**src/rtl/mbist_pkg.sv**
```systemverilog
// rtl/mbist_pkg.sv - March C- BIST shared types and per-element tables
package mbist_pkg;

  typedef enum logic [1:0] {
    ST_IDLE,
    ST_RUN,
    ST_DRAIN,
    ST_DONE
  } mbist_state_e;

  typedef enum logic [2:0] {
    M0,
    M1,
    M2,
    M3,
    M4,
    M5
  } march_elem_e;

  localparam int BIST_OPS = 640;

  // One bit per element, indexed by march_elem_e.
  localparam logic [5:0] ELEM_UP      = 6'b000111;
  localparam logic [5:0] ELEM_TWO_OPS = 6'b011110;
  localparam logic [5:0] ELEM_RD_ONE  = 6'b010100;
  localparam logic [5:0] ELEM_WR_ONE  = 6'b001010;

  function automatic march_elem_e elem_succ(input march_elem_e e);
    return (e == M5) ? M5 : march_elem_e'(e + 3'd1);
  endfunction

endpackage

```
**src/rtl/mbist_addr_gen.sv**
```systemverilog
// rtl/mbist_addr_gen.sv - up/down address counter with load and terminal flag
module mbist_addr_gen #(
  parameter int ADDR_W = 6
) (
  input  logic              clk,
  input  logic              rst_n,
  input  logic              load,
  input  logic              load_up,
  input  logic              en,
  input  logic              up,
  output logic [ADDR_W-1:0] addr,
  output logic              tc
);

  localparam logic [ADDR_W-1:0] ADDR_MAX = '1;

  always_ff @(posedge clk or negedge rst_n) begin
    if (!rst_n) begin
      addr <= '0;
    end else if (load) begin
      addr <= load_up ? '0 : ADDR_MAX;
    end else if (en) begin
      addr <= up ? addr + 1'b1 : addr - 1'b1;
    end
  end

  // Terminal address depends on direction; the counter never wraps.
  assign tc = up ? (addr == ADDR_MAX) : (addr == '0);

endmodule

```
**src/rtl/mbist_march_ctrl.sv**
```systemverilog
// rtl/mbist_march_ctrl.sv - March C- BIST controller sharing a single-port SRAM
module mbist_march_ctrl #(
  parameter int                ADDR_W = 6,
  parameter int                DATA_W = 8,
  parameter logic [DATA_W-1:0] BG0    = 8'h00
) (
  input  logic              clk,
  input  logic              rst_n,
  input  logic              start,
  input  logic              func_cs,
  input  logic              func_rwbar,
  input  logic [ADDR_W-1:0] func_addr,
  input  logic [DATA_W-1:0] func_din,
  output logic [DATA_W-1:0] func_dout,
  output logic              cs,
  output logic              rwbar,
  output logic [ADDR_W-1:0] ramaddr,
  output logic [DATA_W-1:0] ramin,
  input  logic [DATA_W-1:0] ramout,
  output logic              busy,
  output logic              done,
  output logic              fail,
  output logic [ADDR_W-1:0] fail_addr,
  output logic [2:0]        fail_elem,
  output logic [DATA_W-1:0] fail_data
);

  import mbist_pkg::*;

  mbist_state_e      state_q, state_d;
  march_elem_e       elem_q, elem_nx;
  logic              phase_q;
  logic [ADDR_W-1:0] addr;
  logic              tc;
  logic              run_start, in_run, two_ops, is_read, last_of_addr, elem_end;
  logic              ag_load, ag_load_up, ag_en;

  logic              pv_valid;
  logic [DATA_W-1:0] pv_exp;
  logic [ADDR_W-1:0] pv_addr;
  logic [2:0]        pv_elem;
  logic              miscompare;

  assign run_start    = start && ((state_q == ST_IDLE) || (state_q == ST_DONE));
  assign in_run       = (state_q == ST_RUN);
  assign two_ops      = ELEM_TWO_OPS[elem_q];
  assign is_read      = two_ops ? !phase_q : (elem_q == M5);
  assign last_of_addr = !two_ops || phase_q;
  assign elem_end     = in_run && last_of_addr && tc;
  assign elem_nx      = elem_succ(elem_q);

  always_ff @(posedge clk or negedge rst_n) begin
    if (!rst_n) state_q <= ST_IDLE;
    else        state_q <= state_d;
  end

  always_comb begin
    state_d = state_q;
    case (state_q)
      ST_IDLE, ST_DONE: if (run_start) state_d = ST_RUN;
      ST_RUN:           if (elem_end && (elem_q == M5)) state_d = ST_DRAIN;
      ST_DRAIN:         state_d = ST_DONE;
      default:          state_d = ST_IDLE;
    endcase
  end

  // Within a two-op element phase 0 is the read and phase 1 the write.
  always_ff @(posedge clk or negedge rst_n) begin
    if (!rst_n) begin
      elem_q  <= M0;
      phase_q <= 1'b0;
    end else if (run_start) begin
      elem_q  <= M0;
      phase_q <= 1'b0;
    end else if (in_run) begin
      if (last_of_addr) begin
        phase_q <= 1'b0;
        if (tc) elem_q <= elem_nx;
      end else begin
        phase_q <= 1'b1;
      end
    end
  end

  assign ag_load    = run_start || (elem_end && (elem_q != M5));
  assign ag_load_up = run_start ? ELEM_UP[M0] : ELEM_UP[elem_nx];
  assign ag_en      = in_run && last_of_addr && !tc;

  mbist_addr_gen #(.ADDR_W(ADDR_W)) u_addr_gen (
    .clk     (clk),
    .rst_n   (rst_n),
    .load    (ag_load),
    .load_up (ag_load_up),
    .en      (ag_en),
    .up      (ELEM_UP[elem_q]),
    .addr    (addr),
    .tc      (tc)
  );

  assign busy      = in_run || (state_q == ST_DRAIN);
  assign done      = (state_q == ST_DONE);
  assign func_dout = ramout;

  always_comb begin
    cs      = func_cs;
    rwbar   = func_rwbar;
    ramaddr = func_addr;
    ramin   = func_din;
    if (busy) begin
      cs      = in_run;
      rwbar   = is_read;
      ramaddr = addr;
      ramin   = ELEM_WR_ONE[elem_q] ? ~BG0 : BG0;
    end
  end

  // Read data returns a cycle late, so each read's context is held one stage.
  always_ff @(posedge clk or negedge rst_n) begin
    if (!rst_n) begin
      pv_valid <= 1'b0;
      pv_exp   <= '0;
      pv_addr  <= '0;
      pv_elem  <= '0;
    end else begin
      pv_valid <= in_run && is_read;
      pv_exp   <= ELEM_RD_ONE[elem_q] ? ~BG0 : BG0;
      pv_addr  <= addr;
      pv_elem  <= elem_q;
    end
  end

  assign miscompare = pv_valid && (ramout != pv_exp);

  always_ff @(posedge clk or negedge rst_n) begin
    if (!rst_n) begin
      fail      <= 1'b0;
      fail_addr <= '0;
      fail_elem <= '0;
      fail_data <= '0;
    end else if (run_start) begin
      fail      <= 1'b0;
      fail_addr <= '0;
      fail_elem <= '0;
      fail_data <= '0;
    end else if (miscompare && !fail) begin
      fail      <= 1'b1;
      fail_addr <= pv_addr;
      fail_elem <= pv_elem;
      fail_data <= ramout;
    end
  end

endmodule
```
**config.mk**
```make
export PLATFORM = ihp-sg13g2
export DESIGN_NAME = mbist_march_ctrl
export DESIGN_NICKNAME = d
export VERILOG_FILES = /design/src/rtl/mbist_pkg.sv /design/src/rtl/mbist_addr_gen.sv /design/src/rtl/mbist_march_ctrl.sv
export SDC_FILE = /design/constraint.sdc
export NUM_CORES = 1
export LEC_CHECK = 0
export BUFFER_PORTS_ARGS = -buffer_cell sg13g2_buf_4
export CAP_MARGIN = 5
export CORE_ASPECT_RATIO = 1.25
export CORE_UTILIZATION = 45
export CTS_BUF_LIST = sg13g2_buf_16
export DETAILED_ROUTE_END_ITERATION = 8
export GPL_TIMING_DRIVEN = 0
export PLACE_DENSITY = 0.72
export SKIP_CTS_REPAIR_TIMING = 1
export SYNTH_ARGS = -nofsm -noshare
export SYNTH_HDL_FRONTEND = slang
export SYNTH_SLANG_ARGS = --single-unit
```
**constraint.sdc**
```tcl
create_clock -name clk -period 1.5 [get_ports clk]
set_input_delay 0.225 -clock clk [delete_from_list [all_inputs] [get_ports clk]]
set_output_delay 0.225 -clock clk [all_outputs]
set_load 0.02 [all_outputs]
```
After elaboration in Yosys (flattened, before gate mapping)
Memories as Yosys holds them, arrays and structs flattened.
Cells that the tools add are included.
{"block": "op_classes", "muxes": 37, "magnitude_cmp": 2, "n_div": 0, "n_eq_ne": 9, "multipliers": 0, "n_addsub": 3, "bitwise": 0, "reduce_logical": 27, "n_shift": 0}
{"op": "$mux W6", "count": 7}
{"op": "$mux W8", "count": 5}
{"op": "$mux W3", "count": 7}
{"op": "$mux W1", "count": 15}
{"op": "$reduce_bool A2 Y1", "count": 5}
{"op": "$logic_and A1 B1 Y1", "count": 9}
{"op": "$lt A3 B4 Y1 const B", "count": 2}
{"op": "$ne A8 B8 Y1", "count": 1}
{"op": "$add A6 B1 Y6 const B", "count": 1}
{"op": "$eq A6 B6 Y1 const B", "count": 1}
{"op": "$logic_not A6 Y1", "count": 1}
{"op": "$pmux W2 S3", "count": 1}
{"op": "$sub A6 B1 Y6 const B", "count": 1}
{"op": "$eq A2 B2 Y1 const B", "count": 2}
{"op": "$logic_not A1 Y1", "count": 4}
{"op": "$logic_or A1 B1 Y1", "count": 4}
{"op": "$mux W2", "count": 2}
{"op": "$add A3 B1 Y3 const B", "count": 1}
{"op": "$eq A3 B3 Y1 const B", "count": 1}
{"op": "$ne A3 B3 Y1 const B", "count": 1}
{"op": "$reduce_and A3 Y1", "count": 1}
{"op": "$eq A2 B1 Y1 const B", "count": 1}
{"op": "$logic_not A2 Y1", "count": 1}
{"op": "$ne A2 B1 Y1 const B", "count": 1}
{"op": "other kinds (3)", "count": 3}
{"block": "totals", "elab_cells": 95, "n_memories": 5, "mem_bits_ro": 40, "mem_bits_rw": 0, "regBits": 48, "latchBits": 0}
{"name": "(name not given)", "depth": 8, "word_bits": 1, "read_ports": 1, "rd_ports_with_merged_regs": 0, "wr": 0, "line": "mbist_march_ctrl.sv:126", "text": "pv_exp <= ELEM_RD_ONE[elem_q] ? ~BG0 : BG0;"}
{"name": "(name not given)", "depth": 8, "word_bits": 1, "read_ports": 1, "rd_ports_with_merged_regs": 0, "wr": 0, "line": "mbist_march_ctrl.sv:113", "text": "ramin = ELEM_WR_ONE[elem_q] ? ~BG0 : BG0;"}
{"name": "(name not given)", "depth": 8, "word_bits": 1, "read_ports": 1, "rd_ports_with_merged_regs": 0, "wr": 0, "line": "mbist_march_ctrl.sv:95", "text": ".up (ELEM_UP[elem_q]),"}
{"name": "(name not given)", "depth": 8, "word_bits": 1, "read_ports": 1, "rd_ports_with_merged_regs": 0, "wr": 0, "line": "mbist_march_ctrl.sv:86", "text": "assign ag_load_up = run_start ? ELEM_UP[M0] : ELEM_UP[elem_nx];"}
{"name": "(name not given)", "depth": 8, "word_bits": 1, "read_ports": 1, "rd_ports_with_merged_regs": 0, "wr": 0, "line": "mbist_march_ctrl.sv:46", "text": "assign two_ops = ELEM_TWO_OPS[elem_q];"}

Longest topological paths before layout
Gate-level depths: netlist (run 1).
{"block": "depth", "word_depth": 9, "depth_mapped": 8, "depth_no_buf": 6}

By module
Synthesis (run 1) repeated with hierarchy kept, for this count alone.
{"block": "hier_totals", "hier_cells": 224, "area_unflattened_um2": 4035.2}
{"module": "mbist_march_ctrl", "seq_area_each_um2": 1714.6, "cells_per_inst": 182, "area_each_um2": 3345.8, "instances": 1}
{"module": "mbist_addr_gen", "seq_area_each_um2": 293.9, "cells_per_inst": 42, "area_each_um2": 689.4, "instances": 1}

Worst setup path before layout (run 1)
Ideal clock, no wire load.
{"block": "synth_timing", "kind": "register to register", "from": "reg elem_q[1]", "to": "reg u_addr_gen.addr[5]", "path_slack_ps": 276, "t_required_ps": 1371, "setup_ps": 129, "stages_incl_launch_ff": 9, "synth_period_minus_slack_ps": 1224, "t_arrival_ps": 1095, "n_path_buf": 2, "path_cell_list": "dfrbpq_1 -> buf_8 -> a21o_1 -> buf_4 -> or4_1 -> a21oi_2 -> and3_2 -> a21oi_2 -> a22oi_1"}
{"block": "synth_via", "elab_chain_len": 9, "elab_cells_between_ends": 25, "classes_between": "add/sub (1); eq/ne (2); mux (10); reduce/logical (9); memory (3)"}
{"item": "from (decl)", "line": "mbist_march_ctrl.sv:31", "text": "march_elem_e elem_q, elem_nx;"}
{"item": "from (signal assigned)", "line": "mbist_march_ctrl.sv:78", "text": "if (tc) elem_q <= elem_nx;"}
{"item": "branches (longest 9 deep; another with $add A3 B1 Y3)"}
{"item": "to (signal assigned)", "line": "mbist_addr_gen.sv:21", "text": "addr <= load_up ? '0 : ADDR_MAX;"}
{"item": "to (signal assigned)", "line": "mbist_addr_gen.sv:23", "text": "addr <= up ? addr + 1'b1 : addr - 1'b1;"}
{"item": "to (decl)", "line": "mbist_addr_gen.sv:11", "text": "output logic [ADDR_W-1:0] addr,"}
Parallel ways; which one is timed is not known. The select of a mux whose other input is x is not followed.
A chain may end at the register's enable or synchronous reset.

Final worst setup path (run 1)
{"block": "layout_timing", "from": "reg u_addr_gen.addr[0]", "to": "reg u_addr_gen.addr[5]"}
{"block": "layout_via", "elab_chain_len": 6, "elab_cells_between_ends": 14, "classes_between": "add/sub (2); eq/ne (1); mux (4); reduce/logical (7)"}
{"item": "branches (longest 6 deep; another with $sub A6 B1 Y6)"}
Parallel ways; which one is timed is not known. The select of a mux whose other input is x is not followed.

==> results of run 1 <==
worst max-delay path, stage by stage, from the launching register on:
cell	delay (ns)
dfrbpq_1	0.19
buf_8	0.08
buf_2	0.12
nand4_1	0.12
buf_2	0.11
or4_1	0.18
a21oi_2	0.14
and3_2	0.21
a21oi_2	0.04
a22oi_1	0.09
final timing paths:
check	from	endpoint	cells after the start
hold reg to reg	elem_q[2]$_DFFE_PN0P_	pv_elem[2]$_DFF_PN0_	0
setup reg to reg	u_addr_gen.addr[0]$_DFFE_PN0P_	u_addr_gen.addr[5]$_DFFE_PN0P_	9
setup / recovery	u_addr_gen.addr[0]$_DFFE_PN0P_	u_addr_gen.addr[5]$_DFFE_PN0P_	9
min in group asynchronous	rst_n	u_addr_gen.addr[0]$_DFFE_PN0P_	2
max in group asynchronous	rst_n	pv_addr[1]$_DFF_PN0_	4
hold / removal	elem_q[2]$_DFFE_PN0P_	pv_elem[2]$_DFF_PN0_	0
per-stage QoR:
step / hold WS [ns] / TNS, ns
3_5_place_dp: 0.2066 / -0.8108
5_1_grt: 0.2205 / -0.1327
4_1_cts: 0.2132 / -2.584
2_1_floorplan: 0.1955 / 0
3_3_place_gp: 0.1994 / 0
6_report: 0.2096 / 0
logic make-up after synthesis:
| kind of cell | count (synthesis) | share of synthesized area [%] |
|---|---|---|
| and+or+nand+nor | 87 | 19.93 |
| AOI/OAI and AO/OA | 61 | 15.92 |
| buffers and inverters | 47 | 8.714 |
| DFF | 41 | 52.15 |
| xor gates and xnor gates | 5 | 1.884 |
| muxes | 3 | 1.413 |
state kept, by name, indices dropped and copies added (netlist names):
signal           count
phase_q              1
fail_addr            6
u_addr_gen.addr      6
fail_data            8
pv_valid             1
fail_elem            3
state_q              2
pv_addr              6
pv_exp               1
fail                 1
elem_q               3
pv_elem              3
per-layer routing:
layer | GRT usage, % | share of wire [%] | up-vias
Metal1 | - | - | 1071
Metal2 | 19.47 | 57 | 853
Metal3 | 9.919 | 41 | 26
Metal4 | 0 | 2.1 | 0
Metal5 | 0 | 0 | -
cell type report:
cell class | count | area share [%]
Timing Repair Buffer | 98 | 22.55
Clock buffer | 9 | 7.310
Inverter | 29 | 2.827
Sequential cell | 41 | 36.03
Clock inverter | 7 | 0.6823
Buffer | 18 | 3.216
Multi-Input combinational cell | 156 | 27.39
power by group through the flow:
stage          logic (µW)  registers [µW]  clock network, µW
2_1_floorplan        1020            2370                  0
3_3_place_gp         1880            2290                  0
3_5_place_dp         1940            2300                  0
4_1_cts              1950            2290               1250
5_1_grt              2180            2330               1290
6_report             2010            2290               1230
cells in the mapped netlist:
cell	count	area share (%)
dfrbpq_1	41	52
inv_1	29	4.1
nand2_1	29	5.5
o21ai_1	28	6.6
a21oi_1	16	3.8
buf_1	14	2.6
nor2_1	14	2.6
a21o_1	10	3.3
nand3_1	10	2.4
nor3_1	9	2.1
xnor2_1	5	1.9
a22oi_1	4	1.1
and2_1	4	0.94
nand4_1	4	1.1
a21oi_2	3	1.1
mux2_1	3	1.4
nand2b_1	3	0.71
nor4_1	3	0.85
and3_1	2	0.66
buf_4	2	0.75
buf_8	2	1.2
or2_1	2	0.47
and3_2	1	0.33
and4_1	1	0.38
nand3b_1	1	0.33
nor2_2	1	0.28
nor4_2	1	0.57
or3_1	1	0.33
or4_1	1	0.38
==> flow_metrics.env, run 1 <==
export IMPL_outcome="completed"
export IMPL_wl_um=8134
export IMPL_cts_root_buffer="buf_16"
export IMPL_clk_path_buf_depth=2
export IMPL_wl_metal4_um=172
export IMPL_worst_slack_ns=0.07956
export IMPL_cp_data_required_time_ns=1.53
export IMPL_insertion_delay_ns=0.16
export IMPL_p_seq_share_pct=41.4
export IMPL_cp_data_arrival_time_ns=1.45
export IMPL_synthToLayoutAreaGrowth_pct=44.98
export IMPL_period_share_pct=94.70
export IMPL_cts_buffers=9
export IMPL_diodes=0
export IMPL_power_total_uw=5532
export IMPL_min_period_ns=1.420
export IMPL_dp_cells=330
export IMPL_regToRegSetupSlack_ns=0.08
export IMPL_netlist_cell_type_count=29
export IMPL_place_congestion=0.5720
export IMPL_core_area_um2=8067
export IMPL_dpl_cell_area_um2=4984
export IMPL_wl_metal3_um=3332
export IMPL_hpwl_um=6428
export IMPL_drv_fanout=0
export IMPL_cp_start_kind="flop"
export IMPL_leakage_uw=0.1987
export IMPL_drc=0
export IMPL_port_buffers=70
export IMPL_layout_common_cells="buf_4, dfrbpq_1, inv_1, buf_1"
export IMPL_clkPwrFrac_pct=22.3
export IMPL_ys_seq_elements=41
export IMPL_syn_avg_cell_area_um2=15.79
export IMPL_max_slew_margin_pct=88.91
export IMPL_switching_power_uw=1531
export IMPL_cts_max_level=3
export IMPL_fin_worst_skew_ns=0.001863
export IMPL_metal2_length_um=4629
export IMPL_routed_via_count=1950
export IMPL_grt_ovfl_total=0
export IMPL_synth_cells=244
export IMPL_fin_cells=358
export IMPL_design_area_um2=5585
export IMPL_worstSetupPathType="flop to flop"
export IMPL_p_int_uw=4000
export IMPL_antenna_found_initial=0
export IMPL_io_pins=71
export IMPL_drive_gt1_share_pct=28.77
export IMPL_die_y_um=138.4
export IMPL_final_seq_area_um2=2012
export IMPL_grt_pass1_wl_um=12550
export IMPL_start_util_pct=47.75
export IMPL_grt_pass1_vias=1916
export IMPL_grt_max_degree=9
export IMPL_syn_cell_area_um2=3852
export IMPL_setup_viol=0
export IMPL_die_area_um2=16300
export IMPL_clk_pin_slew_ns=0.02
export IMPL_p_sw_share_pct=27.68
export IMPL_seq_area_frac_synth_pct=52.15
export IMPL_hold_path_class="flop to flop"
export IMPL_drtIter0Drc=154
export IMPL_nNetsFinal=380
export IMPL_multi_input_area_um2=1530
export IMPL_cts_sinks=41
export IMPL_slew_violations=0
export IMPL_ant_nets=0
export IMPL_hold_viol=0
export IMPL_cp_max_fo=8
export IMPL_taps=0
export IMPL_maxCapViolations=0
export IMPL_dp_slack_ns=-0.07384
export IMPL_combPwrFrac_pct=36.3
export IMPL_row_count=26
export IMPL_vias_per_cell=5.447
export IMPL_wl_per_cell_um=22.72
export IMPL_fmax_mhz=704.0
export IMPL_die_w_um=117.8
export IMPL_dr_pass1_iters=4
export IMPL_yosys_warnings=1
export IMPL_layout_commonest_cell="buf_4"
export IMPL_tightest_slew_ns=0.2780
export IMPL_power_density_nw_per_um2=990.5
export IMPL_post_route_util_pct=69.23
export IMPL_vdd_ir_drop_max_uv=6584
export IMPL_cts_tree="done"
export IMPL_setup_worst_path_end_class="flop"
export IMPL_track_usage_pct=7.056
export IMPL_syn_nets=271
export IMPL_nFillCells=408
(Power assumes the default switching activity.)
==> run 2, diff against run 1 <==
--- a/config.mk
+++ b/config.mk
@@ -13,6 +13,7 @@
 export DETAILED_ROUTE_END_ITERATION = 8
 export GPL_TIMING_DRIVEN = 0
 export PLACE_DENSITY = 0.72
+export RECOVER_POWER = 50
 export SKIP_CTS_REPAIR_TIMING = 1
 export SYNTH_ARGS = -nofsm -noshare
 export SYNTH_HDL_FRONTEND = slang
==> run 2 against run 1 <==
Net effect: maximum frequency is essentially flat; die area is the same; critical path depth unchanged; global-route usage is the same; first-iteration DRC count shrank 23%; clock skew up 0.00064 ns; via count up 0.15%; final area fell by 3.5%; sequential power about the same; clock-buffer cell count did not move; sequential share of layout area up 1.3 points; critical path type unchanged.
==> flow_metrics.env, run 2 (synthesized netlist as in run 1, its figures left out) <==
export IMPL_largest_register_ffs=8
export IMPL_ant_nets=0
export IMPL_routed_via_count=1953
export IMPL_drtIter0Drc=118
export IMPL_hold_path_endpoint="pv_elem[2]$_DFF_PN0_"
export IMPL_hold_viol=0
export IMPL_clk_pin_slew_ns=0.02
export IMPL_taps=0
export IMPL_worstSetupPathType="flop to flop"
export IMPL_top_register="fail_data"
export IMPL_max_slew_margin_pct=89.06
export IMPL_tightest_slew_ns=0.2743
export IMPL_drive_gt1_share_pct=21.23
export IMPL_design_area_um2=5389
export IMPL_outcome="completed"
export IMPL_track_usage_pct=7.056
export IMPL_wl_um=8139
export IMPL_die_y_um=138.4
export IMPL_dr_pass1_iters=4
export IMPL_dpl_cell_area_um2=4984
export IMPL_clk_path_buf_depth=2
export IMPL_holdWs_ns=0.2093
export IMPL_insertion_delay_ns=0.16
export IMPL_r2r_end="u_addr_gen.addr[5]$_DFFE_PN0P_"
export IMPL_wl_per_cell_um=22.73
export IMPL_cts_max_level=3
export IMPL_port_buffers=70
export IMPL_cts_tree="done"
export IMPL_start_util_pct=47.75
export IMPL_power_density_nw_per_um2=999.8
export IMPL_die_w_um=117.8
export IMPL_diodes=0
export IMPL_cts_root_buffer="buf_16"
export IMPL_fmax_mhz=704.0
export IMPL_grt_max_degree=9
export IMPL_die_area_um2=16300
export IMPL_wl_metal3_um=3342
export IMPL_layout_commonest_cell="buf_1"
export IMPL_row_count=26
export IMPL_core_area_um2=8067
export IMPL_hold_path_class="flop to flop"
export IMPL_hp_start="elem_q[2]$_DFFE_PN0P_"
export IMPL_setup_viol=0
export IMPL_cp_data_required_time_ns=1.53
export IMPL_grt_pass1_vias=1916
export IMPL_cp_start_kind="flop"
export IMPL_wl_metal4_um=136
export IMPL_fin_worst_skew_ns=0.002502
export IMPL_synthToLayoutAreaGrowth_pct=39.90
export IMPL_period_share_pct=94.70
export IMPL_antenna_found_initial=0
export IMPL_cp_startpoint="u_addr_gen.addr[0]$_DFFE_PN0P_"
export IMPL_grt_ovfl_total=0
export IMPL_post_route_util_pct=66.80
export IMPL_slew_violations=0
export IMPL_io_pins=71
export IMPL_cp_data_arrival_time_ns=1.45
export IMPL_rr_worst_depth=9
export IMPL_cp_max_fo=8
export IMPL_cts_sinks=41
export IMPL_min_period_ns=1.420
export IMPL_drc=0
export IMPL_metal2_length_um=4660
export IMPL_grt_pass1_wl_um=12550
export IMPL_setup_worst_path_end_class="flop"
export IMPL_place_congestion=0.5720
export IMPL_leakage_uw=0.2037
export IMPL_regToRegSetupSlack_ns=0.08
export IMPL_drv_fanout=0
export IMPL_hpwl_um=6428
export IMPL_vdd_ir_drop_max_uv=6558
export IMPL_regToRegStartpoint="u_addr_gen.addr[0]$_DFFE_PN0P_"
export IMPL_min_path_cells=0
export IMPL_nNetsFinal=380
export IMPL_vias_per_cell=5.455
export IMPL_cts_buffers=9
export IMPL_power_total_uw=5388
export IMPL_finalSetupTns_ns=0
export IMPL_maxCapViolations=0
export IMPL_layout_common_cells="buf_1, buf_4, dfrbpq_1, inv_1"
## run 2: cell count changes in the layout (fill, tap and decap cells not counted)
| cell | delta |
|---|---|
| buf_4 | -27 |
| buf_1 | +27 |
## run 2: metal layers
layer	track usage (%)	up-vias	share of wire, %
Metal4	0	0	1.7
Metal5	0	-	0
Metal1	-	1070	-
Metal2	19.47	852	57
Metal3	9.919	31	41
## run 2: worst max path at each step
| stage | to | slack (ns) | cells past startpoint |
|---|---|---|---|
| after floorplan | u_addr_gen.addr[5]$_DFFE_PN0P_ | 0.28 | 8 |
| final | u_addr_gen.addr[5]$_DFFE_PN0P_ | 0.08 | 9 |
| after detailed placement | u_addr_gen.addr[5]$_DFFE_PN0P_ | -0.07 | 8 |
| after CTS | ramin[3] | -0.25 | 7 |
| after global routing | fail_data[4]$_DFFE_PN0P_ | -0.05 | 8 |
| after global placement | fail_elem[0]$_DFFE_PN0P_ | 0.11 | 7 |
## run 2: stage by stage
step                instances  setup slack [ns]
finish                    358           0.07953
global route              358          -0.05337
CTS                       346           -0.2514
detailed placement        330          -0.07384
global placement          314            0.1056
floorplan                 244            0.2762
## run 2: critical path, cell delays in order (launching register included)
cell and delay (ns):
dfrbpq_1 0.19, buf_8 0.08, buf_2 0.12, nand4_1 0.12, buf_2 0.11, or4_1 0.18
a21oi_2 0.14, and3_2 0.21, a21oi_2 0.04, a22oi_1 0.09
## run 2: layout make-up
| cell class | instances | area [µm²] |
|---|---|---|
| inverters | 29 | 157.9 |
| multi-input cells | 156 | 1530 |
| clock buffers | 9 | 408.2 |
| flip-flops and latches | 41 | 2012 |
| fillers | 431 | 2678 |
| clock inverters | 7 | 38.10 |
| repair buffers | 98 | 1063 |
| plain buffers | 18 | 179.6 |
## run 2: power by group
part	switching (µW)	internal (µW)	total, µW
sequential	159	2120	2280
clock	351	884	1240
combinational	1010	865	1870
total	1520	3870	5390
==> run 3, diff against run 2 <==
--- a/config.mk
+++ b/config.mk
@@ -5,14 +5,14 @@
 export SDC_FILE = /design/constraint.sdc
 export NUM_CORES = 1
 export LEC_CHECK = 0
-export BUFFER_PORTS_ARGS = -buffer_cell sg13g2_buf_4
 export CAP_MARGIN = 5
 export CORE_ASPECT_RATIO = 1.25
 export CORE_UTILIZATION = 45
 export CTS_BUF_LIST = sg13g2_buf_16
 export DETAILED_ROUTE_END_ITERATION = 8
+export DONT_BUFFER_PORTS = 1
 export GPL_TIMING_DRIVEN = 0
-export PLACE_DENSITY = 0.72
+export PLACE_DENSITY = 0.61
 export RECOVER_POWER = 50
 export SKIP_CTS_REPAIR_TIMING = 1
 export SYNTH_ARGS = -nofsm -noshare
==> run 3 against run 2 <==
Net effect: clock skew rose by 0.0013 ns; first-iteration DRC count fell by 46%; core utilization fell by 10 points; global-route usage fell by 1.0 points; clock power barely moved; combinational power fell by 28%; register-to-register slack got worse by 0.02 ns.
==> flow_metrics.env, run 3 (synthesized netlist as in run 1, its figures left out) <==
export IMPL_outcome="completed"
export IMPL_crit_chain="buf_8 -> buf_4 -> nor4_2 -> nand4_1 -> a21oi_2 -> a21oi_2 -> nor2_1 -> a21oi_1"
export IMPL_antenna_found_initial=0
export IMPL_crit_buf_inv=2
export IMPL_die_y_um=138.4
export IMPL_hold_viol=0
export IMPL_taps=0
export IMPL_grt_pass1_wl_um=10810
export IMPL_core_area_um2=8067
export IMPL_grt_ovfl_total=0
export IMPL_drv_fanout=0
export IMPL_synthToLayoutAreaGrowth_pct=18.84
export IMPL_port_buffers=0
export IMPL_wl_per_cell_um=24.52
export IMPL_die_w_um=117.8
export IMPL_layout_commonest_cell="dfrbpq_1"
export IMPL_ant_nets=0
export IMPL_start_util_pct=47.75
export IMPL_hold_path_class="input port to async pin"
export IMPL_drive_gt1_share_pct=13.10
export IMPL_routed_via_count=1703
export IMPL_drc=0
export IMPL_largest_register_ffs=8
export IMPL_grt_pass1_vias=1660
export IMPL_path_delay_family="simple AND/OR/NAND/NOR gates"
export IMPL_setup_worst_path_end_class="flop"
export IMPL_r2r_end="u_addr_gen.addr[1]$_DFFE_PN0P_"
export IMPL_worstSetupPathType="flop to flop"
export IMPL_fin_worst_skew_ns=0.003804
export IMPL_io_pins=71
export IMPL_slowest_stage="nand4_1"
export IMPL_cts_sinks=41
export IMPL_nNetsFinal=312
export IMPL_power_density_nw_per_um2=1094
export IMPL_die_area_um2=16300
export IMPL_regToRegSetupSlack_ns=0.06
export IMPL_cts_max_level=3
export IMPL_rr_worst_depth=8
export IMPL_clk_pin_slew_ns=0.02
export IMPL_fmax_mhz=696.4
export IMPL_min_period_ns=1.436
export IMPL_vias_per_cell=5.872
export IMPL_worst_slack_ns=0.06405
export IMPL_hpwl_um=5336
export IMPL_regToRegStartpoint="u_addr_gen.addr[0]$_DFFE_PN0P_"
export IMPL_grt_max_degree=42
export IMPL_cp_data_arrival_time_ns=1.47
export IMPL_wl_um=7112
export IMPL_insertion_delay_ns=0.16
export IMPL_cts_buffers=9
export IMPL_slew_violations=0
export IMPL_top_register="fail_data"
export IMPL_vdd_ir_drop_max_uv=9614
export IMPL_cts_tree="done"
export IMPL_diodes=0
export IMPL_tightest_slew_ns=0.3092
export IMPL_cp_startpoint="u_addr_gen.addr[0]$_DFFE_PN0P_"
export IMPL_dr_pass1_iters=4
export IMPL_layout_common_cells="dfrbpq_1, buf_1, inv_1, nand2_1, o21ai_1"
export IMPL_row_count=26
export IMPL_cp_start_kind="flop"
export IMPL_critPathMostFrequentCell="a21oi_2"
export IMPL_max_slew_margin_pct=87.67
export IMPL_nFillCells=460
export IMPL_place_congestion=0.5734
export IMPL_track_usage_pct=6.020
export IMPL_cp_max_fo=8
export IMPL_dp_slack_ns=-0.006652
export IMPL_holdWs_ns=0.1650
export IMPL_cts_root_buffer="buf_16"
export IMPL_clk_path_buf_depth=2
export IMPL_maxCapViolations=0
export IMPL_leakage_uw=0.2443
export IMPL_cp_data_required_time_ns=1.53
export IMPL_setup_viol=0
export IMPL_cpPeakStageDelay_ns=0.22
export IMPL_period_share_pct=95.73
export IMPL_drtIter0Drc=64
[run 3: changes by cell type in the layout (fill, tap and decap cells not counted)]
cell and change:
buf_4 -43, buf_1 -23, a21o_1 -6, a21o_2 +6, buf_2 -1, buf_8 -1, dfrbpq_1 -1, dfrbpq_2 +1
[run 3: how the worst max path moves through the flow]
| stage | slack [ns] | depth (start not counted) | to |
|---|---|---|---|
| 2_1_floorplan | 0.28 | 8 | u_addr_gen.addr[5]$_DFFE_PN0P_ |
| 3_3_place_gp | 0.14 | 6 | u_addr_gen.addr[5]$_DFFE_PN0P_ |
| 3_5_place_dp | -0.007 | 8 | u_addr_gen.addr[1]$_DFFE_PN0P_ |
| 4_1_cts | -0.14 | 6 | ramin[2] |
| 5_1_grt | -0.01 | 9 | u_addr_gen.addr[2]$_DFFE_PN0P_ |
| 6_report | 0.06 | 8 | u_addr_gen.addr[1]$_DFFE_PN0P_ |
[run 3: worst reg2reg max path, delay by kind of cell (launching register included)]
family	cells	stage delay, ns
AOI/OAI and AO/OA	3	0.44
and+or+nand+nor	3	0.53
buffers and inverters	2	0.17
DFF	1	0.18
[run 3: stage by stage]
stage	setup TNS (ns)	std cells	instance area [µm²]	util [%]	power, µW
after floorplan	0	244	3852	-	3396
after global placement	0	244	3852	47.75	3630
after detailed placement	-0.01324	253	3917	48.56	3685
after CTS	-1.333	269	4364	54.09	4934
after global routing	-0.03375	290	4578	56.75	5253
final	0	290	4578	56.75	5006
[run 3: report_power, final]
part	switching (µW)	internal [µW]
Combinational	776	569
Clock	350	884
Sequential	301	2130
Total	1430	3580
[run 3: metal layers]
layer | GRT usage (%) | routed length (µm) | vias to the layer above | share of wire, %
Metal1 | - | - | 931 | -
Metal2 | 15.82 | 3910 | 751 | 55
Metal3 | 9.065 | 3128 | 21 | 44
Metal5 | 0 | 0 | - | 0
Metal4 | 0 | 72 | 0 | 1.0
[run 3: area by class of cell]
cell class | instances | area (µm²) | share of cell area (%)
Timing Repair Buffer | 30 | 239.5 | 5.232
Sequential cell | 41 | 2014 | 44.00
Multi-Input combinational cell | 156 | 1540 | 33.65
Buffer | 18 | 179.6 | 3.924
Clock buffer | 9 | 408.2 | 8.918
Inverter | 29 | 157.9 | 3.448
Clock inverter | 7 | 38.10 | 0.8323
